`config.mk`:
```
export PLATFORM = asap7
export DESIGN_NAME = mont_domain_converter
export DESIGN_NICKNAME = d
export VERILOG_FILES = /design/src/rtl/mont_domain_converter.sv
export SDC_FILE = /design/constraint.sdc
export NUM_CORES = 1
export LEC_CHECK = 0
export BUFFER_PORTS_ARGS = -buffer_cell BUFx2_ASAP7_75t_R
export CAP_MARGIN = 30
export CORE_MARGIN = 2
export CORE_UTILIZATION = 48
export CORNER = TC
export CTS_BUF_LIST = BUFx16f_ASAP7_75t_R
export DETAILED_ROUTE_END_ITERATION = 7
export GPL_TIMING_DRIVEN = 1
export PLACE_DENSITY = 0.71
export SETUP_SLACK_MARGIN = 50.0
export SYNTH_ARGS = -nofsm -noshare
export SYNTH_HDL_FRONTEND = slang
export SYNTH_SLANG_ARGS = --single-unit
```
`constraint.sdc`:
```
# times in ps, capacitances in fF
create_clock -name clk_i -period 484 [get_ports clk_i]
set_input_delay 24.2 -clock clk_i [delete_from_list [all_inputs] [get_ports clk_i]]
set_output_delay 24.2 -clock clk_i [all_outputs]
set_load 5 [all_outputs]
```
`src/rtl/mont_domain_converter.sv`:
```
// mont_domain_converter: bit-serial conversion of a plain operand x into
// Montgomery form x_m = (x * 2^m_bl) mod m, ahead of the Montgomery core.
// Horner evaluation over x[DL-1..0] followed by m_bl zero bits, with one
// conditional subtract per cycle.
// Optional build macro: MONT_CONV_ERR_EN adds err_o and operand legality checks.
module mont_domain_converter #(
  parameter int DATA_LENGTH = 64
) (
  input  logic                   clk_i,
  input  logic                   rst_i,
  input  logic                   valid_i,
  output logic                   ready_o,
  input  logic [DATA_LENGTH-1:0] x_i,
  input  logic [DATA_LENGTH-1:0] m_i,
  input  logic [DATA_LENGTH-1:0] m_bl_i,
  output logic                   valid_o,
  input  logic                   ready_i,
  output logic [DATA_LENGTH-1:0] x_m_o,
  output logic                   busy_o
`ifdef MONT_CONV_ERR_EN
  ,
  output logic                   err_o
`endif
);

  localparam int CW = $clog2(2 * DATA_LENGTH) + 1;
  localparam logic [CW-1:0]          DL_C  = CW'(DATA_LENGTH);
  localparam logic [DATA_LENGTH-1:0] DL_W  = DATA_LENGTH'(DATA_LENGTH);

  localparam logic [1:0] S_IDLE = 2'd0;
  localparam logic [1:0] S_RUN  = 2'd1;
  localparam logic [1:0] S_DONE = 2'd2;

  // One Horner step: t = 2*acc + b is below 2*m, so one subtract reduces it.
  function automatic logic [DATA_LENGTH-1:0] mod_step(
    input logic [DATA_LENGTH:0]   t,
    input logic [DATA_LENGTH-1:0] m
  );
    logic [DATA_LENGTH:0] mx;
    mx = {1'b0, m};
    if (t >= mx) return DATA_LENGTH'(t - mx);
    else         return DATA_LENGTH'(t);
  endfunction

  // Clamp the bit length so an illegal value still yields a finite run.
  function automatic logic [CW-1:0] clamp_bl(input logic [DATA_LENGTH-1:0] bl);
    if (bl >= DL_W) return DL_C - CW'(1);
    else            return CW'(bl);
  endfunction

  logic [1:0]             state_q, state_d;
  logic [DATA_LENGTH-1:0] acc_q, acc_d;
  logic [CW-1:0]          cnt_q, cnt_d;
  logic                   err_q, err_d;
  logic [DATA_LENGTH-1:0] x_q, m_q;
  logic [CW-1:0]          mbl_q;
  logic [CW-1:0]          n_last;
  logic                   accept;
  logic                   in_err;

  assign accept = (state_q == S_IDLE) && valid_i;
  assign n_last = DL_C + mbl_q - CW'(1);

`ifdef MONT_CONV_ERR_EN
  assign in_err = (m_i == '0) || !m_i[0] || (m_bl_i >= DL_W);
`else
  assign in_err = 1'b0;
`endif

  // Next-state logic for the IDLE/RUN/DONE controller and accumulator.
  always_comb begin
    state_d = state_q;
    acc_d   = acc_q;
    cnt_d   = cnt_q;
    err_d   = err_q;
    case (state_q)
      S_IDLE: begin
        if (valid_i) begin
          state_d = S_RUN;
          acc_d   = '0;
          cnt_d   = '0;
          err_d   = in_err;
        end
      end
      S_RUN: begin
        if (err_q) begin
          state_d = S_DONE;
        end else begin
          acc_d = mod_step({acc_q, x_q[DATA_LENGTH-1]}, m_q);
          cnt_d = cnt_q + CW'(1);
          if (cnt_q == n_last) state_d = S_DONE;
        end
      end
      S_DONE: begin
        if (ready_i) begin
          state_d = S_IDLE;
          err_d   = 1'b0;
        end
      end
      default: state_d = S_IDLE;
    endcase
  end

  // Controller and accumulator registers with synchronous reset.
  always_ff @(posedge clk_i) begin
    if (rst_i) begin
      state_q <= S_IDLE;
      acc_q   <= '0;
      cnt_q   <= '0;
      err_q   <= 1'b0;
    end else begin
      state_q <= state_d;
      acc_q   <= acc_d;
      cnt_q   <= cnt_d;
      err_q   <= err_d;
    end
  end

  // Operand capture on accept; x shifts out MSB-first, then feeds zeros.
  always_ff @(posedge clk_i) begin
    if (accept) begin
      x_q   <= x_i;
      m_q   <= m_i;
      mbl_q <= clamp_bl(m_bl_i);
    end else if (state_q == S_RUN) begin
      x_q <= {x_q[DATA_LENGTH-2:0], 1'b0};
    end
  end

  assign ready_o = (state_q == S_IDLE);
  assign valid_o = (state_q == S_DONE);
  assign busy_o  = (state_q == S_RUN) || (state_q == S_DONE);
  assign x_m_o   = (valid_o && !err_q) ? acc_q : '0;
`ifdef MONT_CONV_ERR_EN
  assign err_o   = valid_o && err_q;
`endif

endmodule

```
Word level (Yosys, flattened, before mapping)

Cells that the tools add are included.

Add/subtract/negate cells: 4
$lt $le $gt $ge: 2
Eq/ne operators: 7
Mux-type cells: 18
Reduce and logical (&&, ||, !) cells: 11

Operator list:

| kind                                                               | count |
|---|---|
| two-way mux 64 bit                                                 | 6 |
| one-hot mux 64 bit (2 select lines)                                | 1 |
| greater-or-equal comparator 65 x 64 -> 1 bit                       | 1 |
| greater-or-equal comparator 64 x 7 -> 1 bit, second input constant | 1 |
| subtractor 64 bit                                                  | 1 |
| two-way mux 8 bit                                                  | 2 |
| one-hot mux 8 bit (2 select lines)                                 | 1 |
| AND reduction 3 bit                                                | 3 |
| adder 7 x 8 -> 8 bit, first input constant                         | 1 |
| adder 8 x 1 -> 8 bit, second input constant                        | 1 |
| equality test 8 bit                                                | 1 |
| two-way mux 2 bit                                                  | 4 |
| subtractor 8 x 1 -> 8 bit, second input constant                   | 1 |
| one-hot mux 2 bit (3 select lines)                                 | 1 |
| nonzero test 2 bit                                                 | 3 |
| inequality test 2 bit, second input constant                       | 2 |
| inequality test 3 bit, second input constant                       | 1 |
| equality test 2 x 1 -> 1 bit, second input constant                | 1 |
| equality test 2 bit, second input constant                         | 1 |
| logical AND 1 bit                                                  | 2 |
| logical NOT 2 bit                                                  | 1 |
| two-way mux 1 bit                                                  | 2 |
| inequality test 2 x 1 -> 1 bit, second input constant              | 1 |
| one-hot mux 1 bit (2 select lines)                                 | 1 |
| other kinds (2)                                                    | 2 |

Register bits: 211
Input bits: 196
Output and inout port bits: 67

Longest topological paths before layout

Gate-level depths: netlist of run 1.

Word-level depth: 6
Gate-level depth with buffers: 15
Depth with buffers taken out: 13

Worst setup path after synthesis of run 1

Ideal clock, no wire load.

Path type: register to register
Start point: register acc_q[4]
End point: register acc_q[21]
Library setup time: 20.4 ps
Arrival time: 417.4 ps
Path slack: 46.2 ps
Stages on the path, launching flop included: 14
Cells stage by stage: DFFHQNx1 XNOR2x1 AND4x1 OA31x2 AOI21x1 OR3x2 AO31x2 AOI21x1 AO21x1 BUFx6f BUFx12f AND3x1 XNOR2x1 AO32x2

Word-level cells in the longest chain between the ends: 4
Elaborated cells on any way between the ends: 5

RTL lines:

| item                                                                                     | line | source |
|---|---|---|
| from (decl)                                                                              | 52   | `logic [DATA_LENGTH-1:0] acc_q, acc_d;` |
| from (signal assigned)                                                                   | 108  | `acc_q <= '0;` |
| from (signal assigned)                                                                   | 113  | `acc_q <= acc_d;` |
| subtractor 64 bit / greater-or-equal comparator 65 x 64 -> 1 bit (equally long branches) | 41   | `if (t >= mx) return DATA_LENGTH'(t - mx);` |
| two-way mux 64 bit *                                                                     | 41   |  |
| two-way mux 64 bit *                                                                     | 86   | `if (err_q) begin` |
| one-hot mux 64 bit (2 select lines) *                                                    | 76   | `case (state_q)` |

Every way passes the cells marked *; elsewhere a longest branch is shown, timed or not. The select of a mux whose other input is x is not followed.
A chain may end at the register's enable or synchronous reset.

Worst setup path in the final report of run 1

Start point: register m_q[47]
End point: register acc_q[23]

Word-level cells in the longest chain between the ends: 4

RTL lines:

| item                                         | line | source |
|---|---|---|
| from (decl)                                  | 55   | `logic [DATA_LENGTH-1:0] x_q, m_q;` |
| from (signal assigned)                       | 123  | `m_q <= m_i;` |
| greater-or-equal comparator 65 x 64 -> 1 bit | 41   |  |
| two-way mux 64 bit                           | 41   |  |
| two-way mux 64 bit                           | 86   |  |
| one-hot mux 64 bit (2 select lines)          | 76   |  |

No other way between the ends. The select of a mux whose other input is x is not followed.

==> results of run 1 <==
[worst paths after layout]
| kind | to | from | depth (start not counted) | slack (ps) |
|---|---|---|---|---|
| worst max-delay path | acc_q[23] | m_q[47] | 13 | 39 |
| worst min-delay path | m_q[50] | m_i[50] | 4 | 4 |
| worst max register to register | acc_q[23] | m_q[47] | 13 | 39 |
| worst min register to register | mbl_q[7] | mbl_q[7] | 1 | 59 |
[sequential cells by signal (all words and copies together), names as in the netlist]
signal   flops
mbl_q        8
m_q         64
x_q         64
state_q      2
acc_q       64
cnt_q        8
[per-stage QoR]
| step | total power [mW] | cells | hold WS, ps | worst slack, ps |
|---|---|---|---|---|
| after floorplan | 0.990 | 1872 | 32.4 | 46.2 |
| after global placement | 1.06 | 2249 | 49.2 | 23.9 |
| after detailed placement | 1.06 | 2249 | 49.3 | 19.6 |
| after CTS | 1.52 | 2533 | 1.36 | 45.1 |
| after global routing | 1.56 | 2549 | 4.66 | 30.2 |
| final | 1.52 | 2549 | 4.12 | 38.7 |
[tightest hold or removal path: stages]
cell,delay [ps]
BUFx2,15
BUFx2,17
BUFx2,17
AO21x1,20
[power breakdown]
| part | internal, mW | total [mW] | switching [mW] |
|---|---|---|---|
| logic | 0.241 | 0.469 | 0.228 |
| registers | 0.597 | 0.632 | 0.0354 |
| clock network | 0.222 | 0.423 | 0.201 |
| total | 1.06 | 1.52 | 0.464 |
[cells by family after synthesis]
family                     synth area share
DFF                                   0.267
adders and majority gates            0.0140
buffers and inverters                0.0749
xor gates and xnor gates              0.111
AOI/OAI and AO/OA                     0.295
and+or+nand+nor                       0.239
[layout by cell type (no fill, tap or decap), types with 40 or more instances in the layout]
| cell type | Yosys | routed |
|---|---|---|
| BUFx2 | 86 | 449 |
| AO21x1 | 246 | 242 |
| DFFHQNx1 | 210 | 201 |
| AND2x2 | 188 | 178 |
| INVx1 | 182 | 169 |
| BUFx3 | 9 | 133 |
| AO32x1 | 127 | 127 |
| AND3x1 | 127 | 123 |
| XNOR2x2 | 104 | 104 |
| NOR2x1 | 58 | 58 |
| NAND2x1 | 53 | 53 |
| OA21x2 | 46 | 46 |
| OA211x2 | 40 | 40 |
| OR2x2 | 40 | 40 |
[metal layers]
layer / up-vias / GRT usage / part of all wire
M7: - / 0 / 0
M6: 2 / 0 / 0
M5: 2 / 0.0316 / 0.048
M4: 269 / 0.0297 / 0.12
M3: 1436 / 0.230 / 0.48
M2: 10900 / 0.246 / 0.35
M1: 7641 / - / -
[area by class of cell]
| type | count | area [um^2] |
|---|---|---|
| Inverter | 184 | 8.27 |
| Clock inverter | 8 | 0.875 |
| Clock buffer | 15 | 4.81 |
| Tap cell | 160 | 4.67 |
| Sequential cell | 210 | 61.4 |
| Fill cell | 2492 | 191 |
| Multi-Input combinational cell | 1370 | 152 |
| Timing Repair Buffer | 602 | 47.9 |
[timing repair]
action | CTS | global route
endpoints found under the setup margin | 44 | 57
hold buffers | 187 | 0
gates resized for setup | 30 | 34
pin swaps | 21 | 26
cloned | 3 | 1
setup buffers | 71 | 15
hold endpoints to repair | 135 | 0
==> flow_metrics.tcl, run 1 <==
set metrics [dict create \
    routedWlPerCell_um 2.55 \
    syn_to_final_growth_pct 22.0 \
    maxSlewViolCount 27 \
    critPathKind "reg -> reg" \
    first_pass_iters 4 \
    post_dp_cell_area_um2 250 \
    synth_ff_type "DFFHQNx1" \
    io_pins 263 \
    startpoint_type "flip-flop" \
    cap_violations 0 \
    finalSetupTns_ps 0 \
    rsz0062_at_grt "yes" \
    cts_buffer_depth 3 \
    crit_fanout 7 \
    grtUsageTotal 0.111 \
    m2Wirelength_mm 2.27 \
    synth_top_cells_by_count "246 x AO21x1, 210 x DFFHQNx1, 188 x AND2x2, 182 x INVx1" \
    yosysSeqAreaShare 0.267 \
    dp_hpwl_mm 4.89 \
    slew_headroom -0.0744 \
    route.m3.wl_mm 3.13 \
    grt_start_max_net_pins 124 \
    fin_area_um2 280 \
    vias 20300 \
    drt-initial-drc-count 545 \
    initial_core_util 0.487 \
    critical_path_buf_inv_count 2 \
    num_rows 80 \
    synth_nets 2069 \
    worstMarginPinSlew_ps 344 \
    power.leakage_nw 282 \
    wl_mm 6.51 \
    cts_buffers 15 \
    via_per_inst 7.94 \
    synth.largest_area_cell "DFFHQNx1" \
    syn_area_um2 230 \
    max_stage_delay_ps 63 \
    synth-seq-cells 210 \
    netlist.area_leader.share 0.267 \
    final_util 0.594 \
    synth_cell_types 48 \
    path_common_cell "AOI21x1" \
    die_h_um 25.9 \
    cts_root_buf "BUFx16f" \
    yosysMostFrequentCell "AO21x1" \
    hold_viol 0 \
    grt_first_pass_wirelength_mm 9.79 \
    cts_tree "done" \
    finalCritPeriodShare 0.920 \
    async_flop_share 0 \
    clk_pin_slew_worst_paths_ps 19 \
    ys_warn_count 1 \
    hold_class "in -> reg" \
    synth_area_leaders "DFFHQNx1 27%, AO21x1 9.4%, XNOR2x2 7.3%, AND2x2 7.2%, AO32x1 6.5%" \
    path_delay_family "compound AO/OA/AOI/OAI gates" \
    gr-total-overflow 0 \
    num-nets-final 2580 \
    finalClockSkew_ps 7.28 \
    fp.dieW_um 25.9 \
    dr_wl_m4_um 795 \
    portBuffers 262 \
    grt_pass1_vias 18500 \
    layout-drive-gt1-share 0.490 \
    status "finished, violations left" \
    worst_ep_arrival_time_ps 508 \
    finalSetupViolCount 0 \
    drc 0 \
    critPathCaptureType "flip-flop" \
    antenna_cells 0 \
    ir_worst_vdd_mv 4.40 \
    syn_inst 1872 \
    fin_crit_ps 445 \
    htreeDepth 1 \
    max_freq_mhz 2250 \
    worstSkewPairLatency_ps 72 \
    violations "max-slew violations" \
    power.density_nw_per_um2 5440 \
    slowest_stage "DFFHQNx1" \
    cts.sinks 210 \
    core_area_um2 471 \
    avgSynthCellArea_um2 0.123 \
    dieArea_um2 669 \
    ant_nets 0 \
    crit_path_cell_trace "XNOR2x2 -> AND4x2 -> AND2x4 -> OA211x2 -> AOI21x1 -> AND4x1 -> AOI21x1 -> AO21x2 -> BUFx6f -> BUFx12f -> AND3x4 -> XNOR2x1 -> AO32x2" \
    worstPathRequired_ps 547 \
    gp_congestion 0.632 \
]
No activity file was read; power rests on OpenSTA's default activity.
==> inputs of run 2 (changes only) <==
- SETUP_SLACK_MARGIN: 50.0 -> not set
==> run 2 against run 1 <==
The run now ends clean. Worst setup slack lost 28 ps. Clock skew grew 0.61 ps. Fmax shrank 5.9%. Global-route usage shrank 0.30 points. Sequential power grew 0.6%. Register-to-register slack lost 28 ps. Non-clock buffer count shrank 94. Count of clock-buffer cells in the layout grew 2. Flip-flop and latch count is the same.
==> flow_metrics.tcl, run 2 (same netlist as run 1, synthesis figures left out) <==
set metrics [dict create \
    crit_fanout 26 \
    slew_headroom 0.0892 \
    gr-total-overflow 0 \
    final_cell_mix "449 x BUFx2, 244 x AO21x1, 208 x DFFHQNx1" \
    power.density_nw_per_um2 5670 \
    finalSetupTns_ps 0 \
    rsz0062_at_grt "no" \
    critPathCaptureType "flip-flop" \
    p_comb_frac 0.289 \
    use_m4 0.0279 \
    cts_buffer_depth 3 \
    grt.m3_usage 0.218 \
    hold_slack_ps 5.48 \
    swShare 0.300 \
    antenna_cells 0 \
    first_pass_iters 4 \
    ir_worst_vdd_mv 5.00 \
    dp_slack_ps 11.7 \
    vias 19700 \
    dpl.cell_count 2245 \
    io_pins 263 \
    final_util 0.572 \
    dieArea_um2 669 \
    cts_root_buf "BUFx16f" \
    cts_tree "done" \
    p_switching_uw 458 \
    power_mw 1.53 \
    dr_wl_m4_um 771 \
    finalSetupViolCount 0 \
    routedWlPerCell_um 2.57 \
    drc 0 \
    dp_hpwl_mm 4.84 \
    post_dp_cell_area_um2 250 \
    route.m3.wl_mm 2.96 \
    clk_pin_slew_worst_paths_ps 17 \
    finalCritPeriodShare 0.978 \
    ant_nets 0 \
    gp_congestion 0.617 \
    portBuffers 262 \
    initial_core_util 0.487 \
    wl_mm 6.30 \
    die_h_um 25.9 \
    num_rows 80 \
    grt_start_max_net_pins 181 \
    worstSkewPairLatency_ps 71 \
    hold_class "in -> reg" \
    cts.sinks 210 \
    setup_ws_ps 10.8 \
    finalClockSkew_ps 7.89 \
    top_usage_layer "M2" \
    final_common_cell "BUFx2" \
    cap_violations 0 \
    reg.largest.list "acc_q (64), m_q (64), x_q (64)" \
    critPathKind "reg -> reg" \
    grt_pass1_vias 17800 \
    cts_buffers 14 \
    core_area_um2 471 \
    hold_viol 0 \
    worstRegToRegCells 12 \
    intPower_mw 1.07 \
    layout-drive-gt1-share 0.458 \
    drt-initial-drc-count 601 \
    grtUsageTotal 0.108 \
    max_freq_mhz 2110 \
    startpoint_type "flip-flop" \
    maxSlewViolCount 0 \
    worst_ep_arrival_time_ps 530 \
    status "finished, final reports clean" \
    worstPathRequired_ps 540 \
    power_frac_seq 0.416 \
    m2Wirelength_mm 2.24 \
    syn_to_final_growth_pct 17.4 \
    num-nets-final 2485 \
    htreeDepth 1 \
    use_m2 0.246 \
    stdcell_count 2456 \
    fin_crit_ps 473 \
    hold_path_depth 2 \
    worstMarginPinSlew_ps 291 \
    via_per_inst 8.02 \
    power.leakage_nw 259 \
    fp.dieW_um 25.9 \
    grt_first_pass_wirelength_mm 9.55 \
    clkPwrFrac 0.294 \
    fin_area_um2 269 \
]
[run 2: cell types whose count changed in the layout (fill, tap and decap cells not counted), sizes merged]
cell,delta
CKINVDC,-1
BUF,-92
[run 2: final timing paths]
kind,startpoint,end,slack [ps]
max,acc_q[4],acc_q[10],11
min,rst_i,acc_q[24],5
max reg2reg,acc_q[4],acc_q[10],11
min reg2reg,mbl_q[7],mbl_q[7],60
[run 2: timing repair]
action                                  CTS  global route
resized for setup                         0             2
setup buffers                             0             0
endpoints found under the setup margin    0             2
hold buffers                            187             0
endpoints found under the hold margin   135             0
[run 2: cell type report]
| type | count | area (um^2) |
|---|---|---|
| clock buffers | 17 | 5.45 |
| clock inverters | 7 | 0.525 |
| fillers | 2456 | 202 |
| inverters | 184 | 8.11 |
| multi-input cells | 1370 | 151 |
| flip-flops and latches | 210 | 61.3 |
| well taps | 160 | 4.67 |
| repair buffers | 508 | 38.2 |
[run 2: layer usage]
layer	vias up	share of wire
M4	277	0.12
M1	7457	-
M5	4	0.053
M6	0	0
M7	-	0
M2	10500	0.36
M3	1437	0.47
[run 2: power groups by stage]
stage / clock network (mW) / logic [mW] / registers, mW
final: 0.450 / 0.442 / 0.636
after global routing: 0.468 / 0.459 / 0.638
after floorplan: 0 / 0.346 / 0.644
after detailed placement: 0 / 0.409 / 0.652
after global placement: 0 / 0.407 / 0.652
after CTS: 0.452 / 0.438 / 0.637
[run 2: critical path, cell delays in order, from the launching register on]
cell and delay, ps:
DFFHQNx1 73, XNOR2x1 36, AND4x1 36, OA31x2 35, AOI21x1 17, OR3x2 44, AO31x2 26, AOI21x1 22
AO21x2 36, BUFx6f 33, AND3x1 38, XNOR2x1 23, AO32x2 29
==> inputs of run 3 (changes only) <==
- clock period: 484 -> 580 ps (I/O delays scaled with it)
==> run 3 against run 2 <==
First-iteration DRC count fell by 12%. Largest cell class unchanged. Sequential power fell by 14%. Clock skew fell by 0.50 ps.
==> flow_metrics.tcl, run 3 (same netlist as run 1, synthesis figures left out) <==
set metrics [dict create \
    power.density_nw_per_um2 4650 \
    max_freq_mhz 1950 \
    grt_start_max_net_pins 181 \
    grtUsageTotal 0.108 \
    dp_hpwl_mm 4.75 \
    worstPathRequired_ps 643 \
    routedWlPerCell_um 2.64 \
    cap_violations 0 \
    cts_root_buf "BUFx16f" \
    slew_headroom 0.146 \
    final_cell_mix "449 x BUFx2, 245 x AO21x1, 208 x DFFHQNx1" \
    hold_class "in -> reg" \
    startpoint_type "flip-flop" \
    cts.sinks 210 \
    critical_path_buf_inv_count 1 \
    intPower_uw 857 \
    critPathCaptureType "flip-flop" \
    num_rows 80 \
    clkPwrFrac 0.281 \
    wl_mm 6.37 \
    first_pass_iters 4 \
    status "finished, final reports clean" \
    finalClockSkew_ps 7.39 \
    initial_core_util 0.487 \
    num-nets-final 2442 \
    portBuffers 262 \
    crit_path_cell_trace "XNOR2x1 -> AND4x1 -> OA31x2 -> AOI21x1 -> OR3x2 -> AO31x2 -> AOI21x1 -> AO21x2 -> BUFx6f -> AND3x1 -> XNOR2x2 -> AO32x1" \
    fp.dieW_um 25.9 \
    cts_resized 0 \
    worstMarginPinSlew_ps 273 \
    power_frac_seq 0.442 \
    cts_tree "done" \
    swShare 0.305 \
    p_comb_frac 0.277 \
    final_common_cell "BUFx2" \
    path_common_cell "AOI21x1" \
    layout-drive-gt1-share 0.445 \
    route.m3.wl_mm 3.01 \
    grt_first_pass_wirelength_mm 9.54 \
    m2Wirelength_mm 2.27 \
    core_area_um2 471 \
    slowest_stage "DFFHQNx1" \
    hold_buffers 187 \
    htreeDepth 1 \
    critPathKind "reg -> reg" \
    cts_buffers 14 \
    die_h_um 25.9 \
    p_switching_uw 376 \
    antenna_cells 0 \
    vias 19700 \
    drt-initial-drc-count 529 \
    power.leakage_nw 253 \
    syn_to_final_growth_pct 15.5 \
    gr-total-overflow 0 \
    worst_ep_arrival_time_ps 576 \
    maxSlewViolCount 0 \
    finalCritPeriodShare 0.886 \
    fin_crit_ps 514 \
    min_from "rst_i" \
    hold_viol 0 \
    finalSetupViolCount 0 \
    cts_buffer_depth 3 \
    dieArea_um2 669 \
    ant_nets 0 \
    dp_slack_ps 82.0 \
    io_pins 263 \
    crit_fanout 24 \
    critPathLaunch "acc_q[4]" \
    setup_ws_ps 66.3 \
    ir_worst_vdd_mv 3.71 \
    dr_wl_m4_um 750 \
    worstSkewPairLatency_ps 73 \
    max_stage_delay_ps 74 \
    via_per_inst 8.18 \
    finalSetupTns_ps 0 \
    rsz0062_at_grt "no" \
    clk_pin_slew_worst_paths_ps 17 \
    worstReg2RegStart "acc_q[4]" \
    gp_congestion 0.621 \
    drc 0 \
    grt_pass1_vias 17700 \
    reg.largest.list "acc_q (64), m_q (64), x_q (64)" \
    path_delay_family "compound AO/OA/AOI/OAI gates" \
    post-cts-setup-buffers 0 \
]
run 3: final timing paths:
kind                                  end  slack (ps)  depth (start not counted)
worst min-delay path            acc_q[24]           8                          2
worst max register to register  acc_q[39]          66                         12
worst min register to register   mbl_q[7]          59                          1
worst max-delay path            acc_q[39]          66                         12
run 3: power by group through the flow:
stage	clock network, mW	registers, mW	logic (mW)
floorplan	0	0.538	0.289
global placement	0	0.557	0.311
detailed placement	0	0.558	0.313
CTS	0.350	0.545	0.336
global route	0.361	0.547	0.355
finish	0.347	0.545	0.341
run 3: metrics by stage:
step | hold WS (ps) | power [mW] | utilization | cell area (um^2) | std cells
2_1_floorplan | 37.2 | 0.827 | - | 230 | 1872
3_3_place_gp | 54.0 | 0.868 | 0.522 | 246 | 2201
3_5_place_dp | 54.2 | 0.871 | 0.522 | 246 | 2201
4_1_cts | 5.33 | 1.23 | 0.562 | 265 | 2411
5_1_grt | 7.68 | 1.26 | 0.563 | 265 | 2412
6_report | 7.86 | 1.23 | 0.563 | 265 | 2412
run 3: layer usage:
layer,global-route usage,vias up,part of all wire
M4,0.0305,280,0.12
M1,-,7370,-
M2,0.244,10600,0.36
M5,0.0316,2,0.053
M3,0.219,1467,0.47
M7,0,-,0
M6,0,0,0.00016
run 3: final cells by class:
class                   count  area, um^2
multi-input cells        1370         151
repair buffers            465        34.7
well taps                 160        4.67
fillers                  2459         206
flip-flops and latches    210        61.3
clock buffers              15        4.81
inverters                 184        8.11
clock inverters             8       0.496
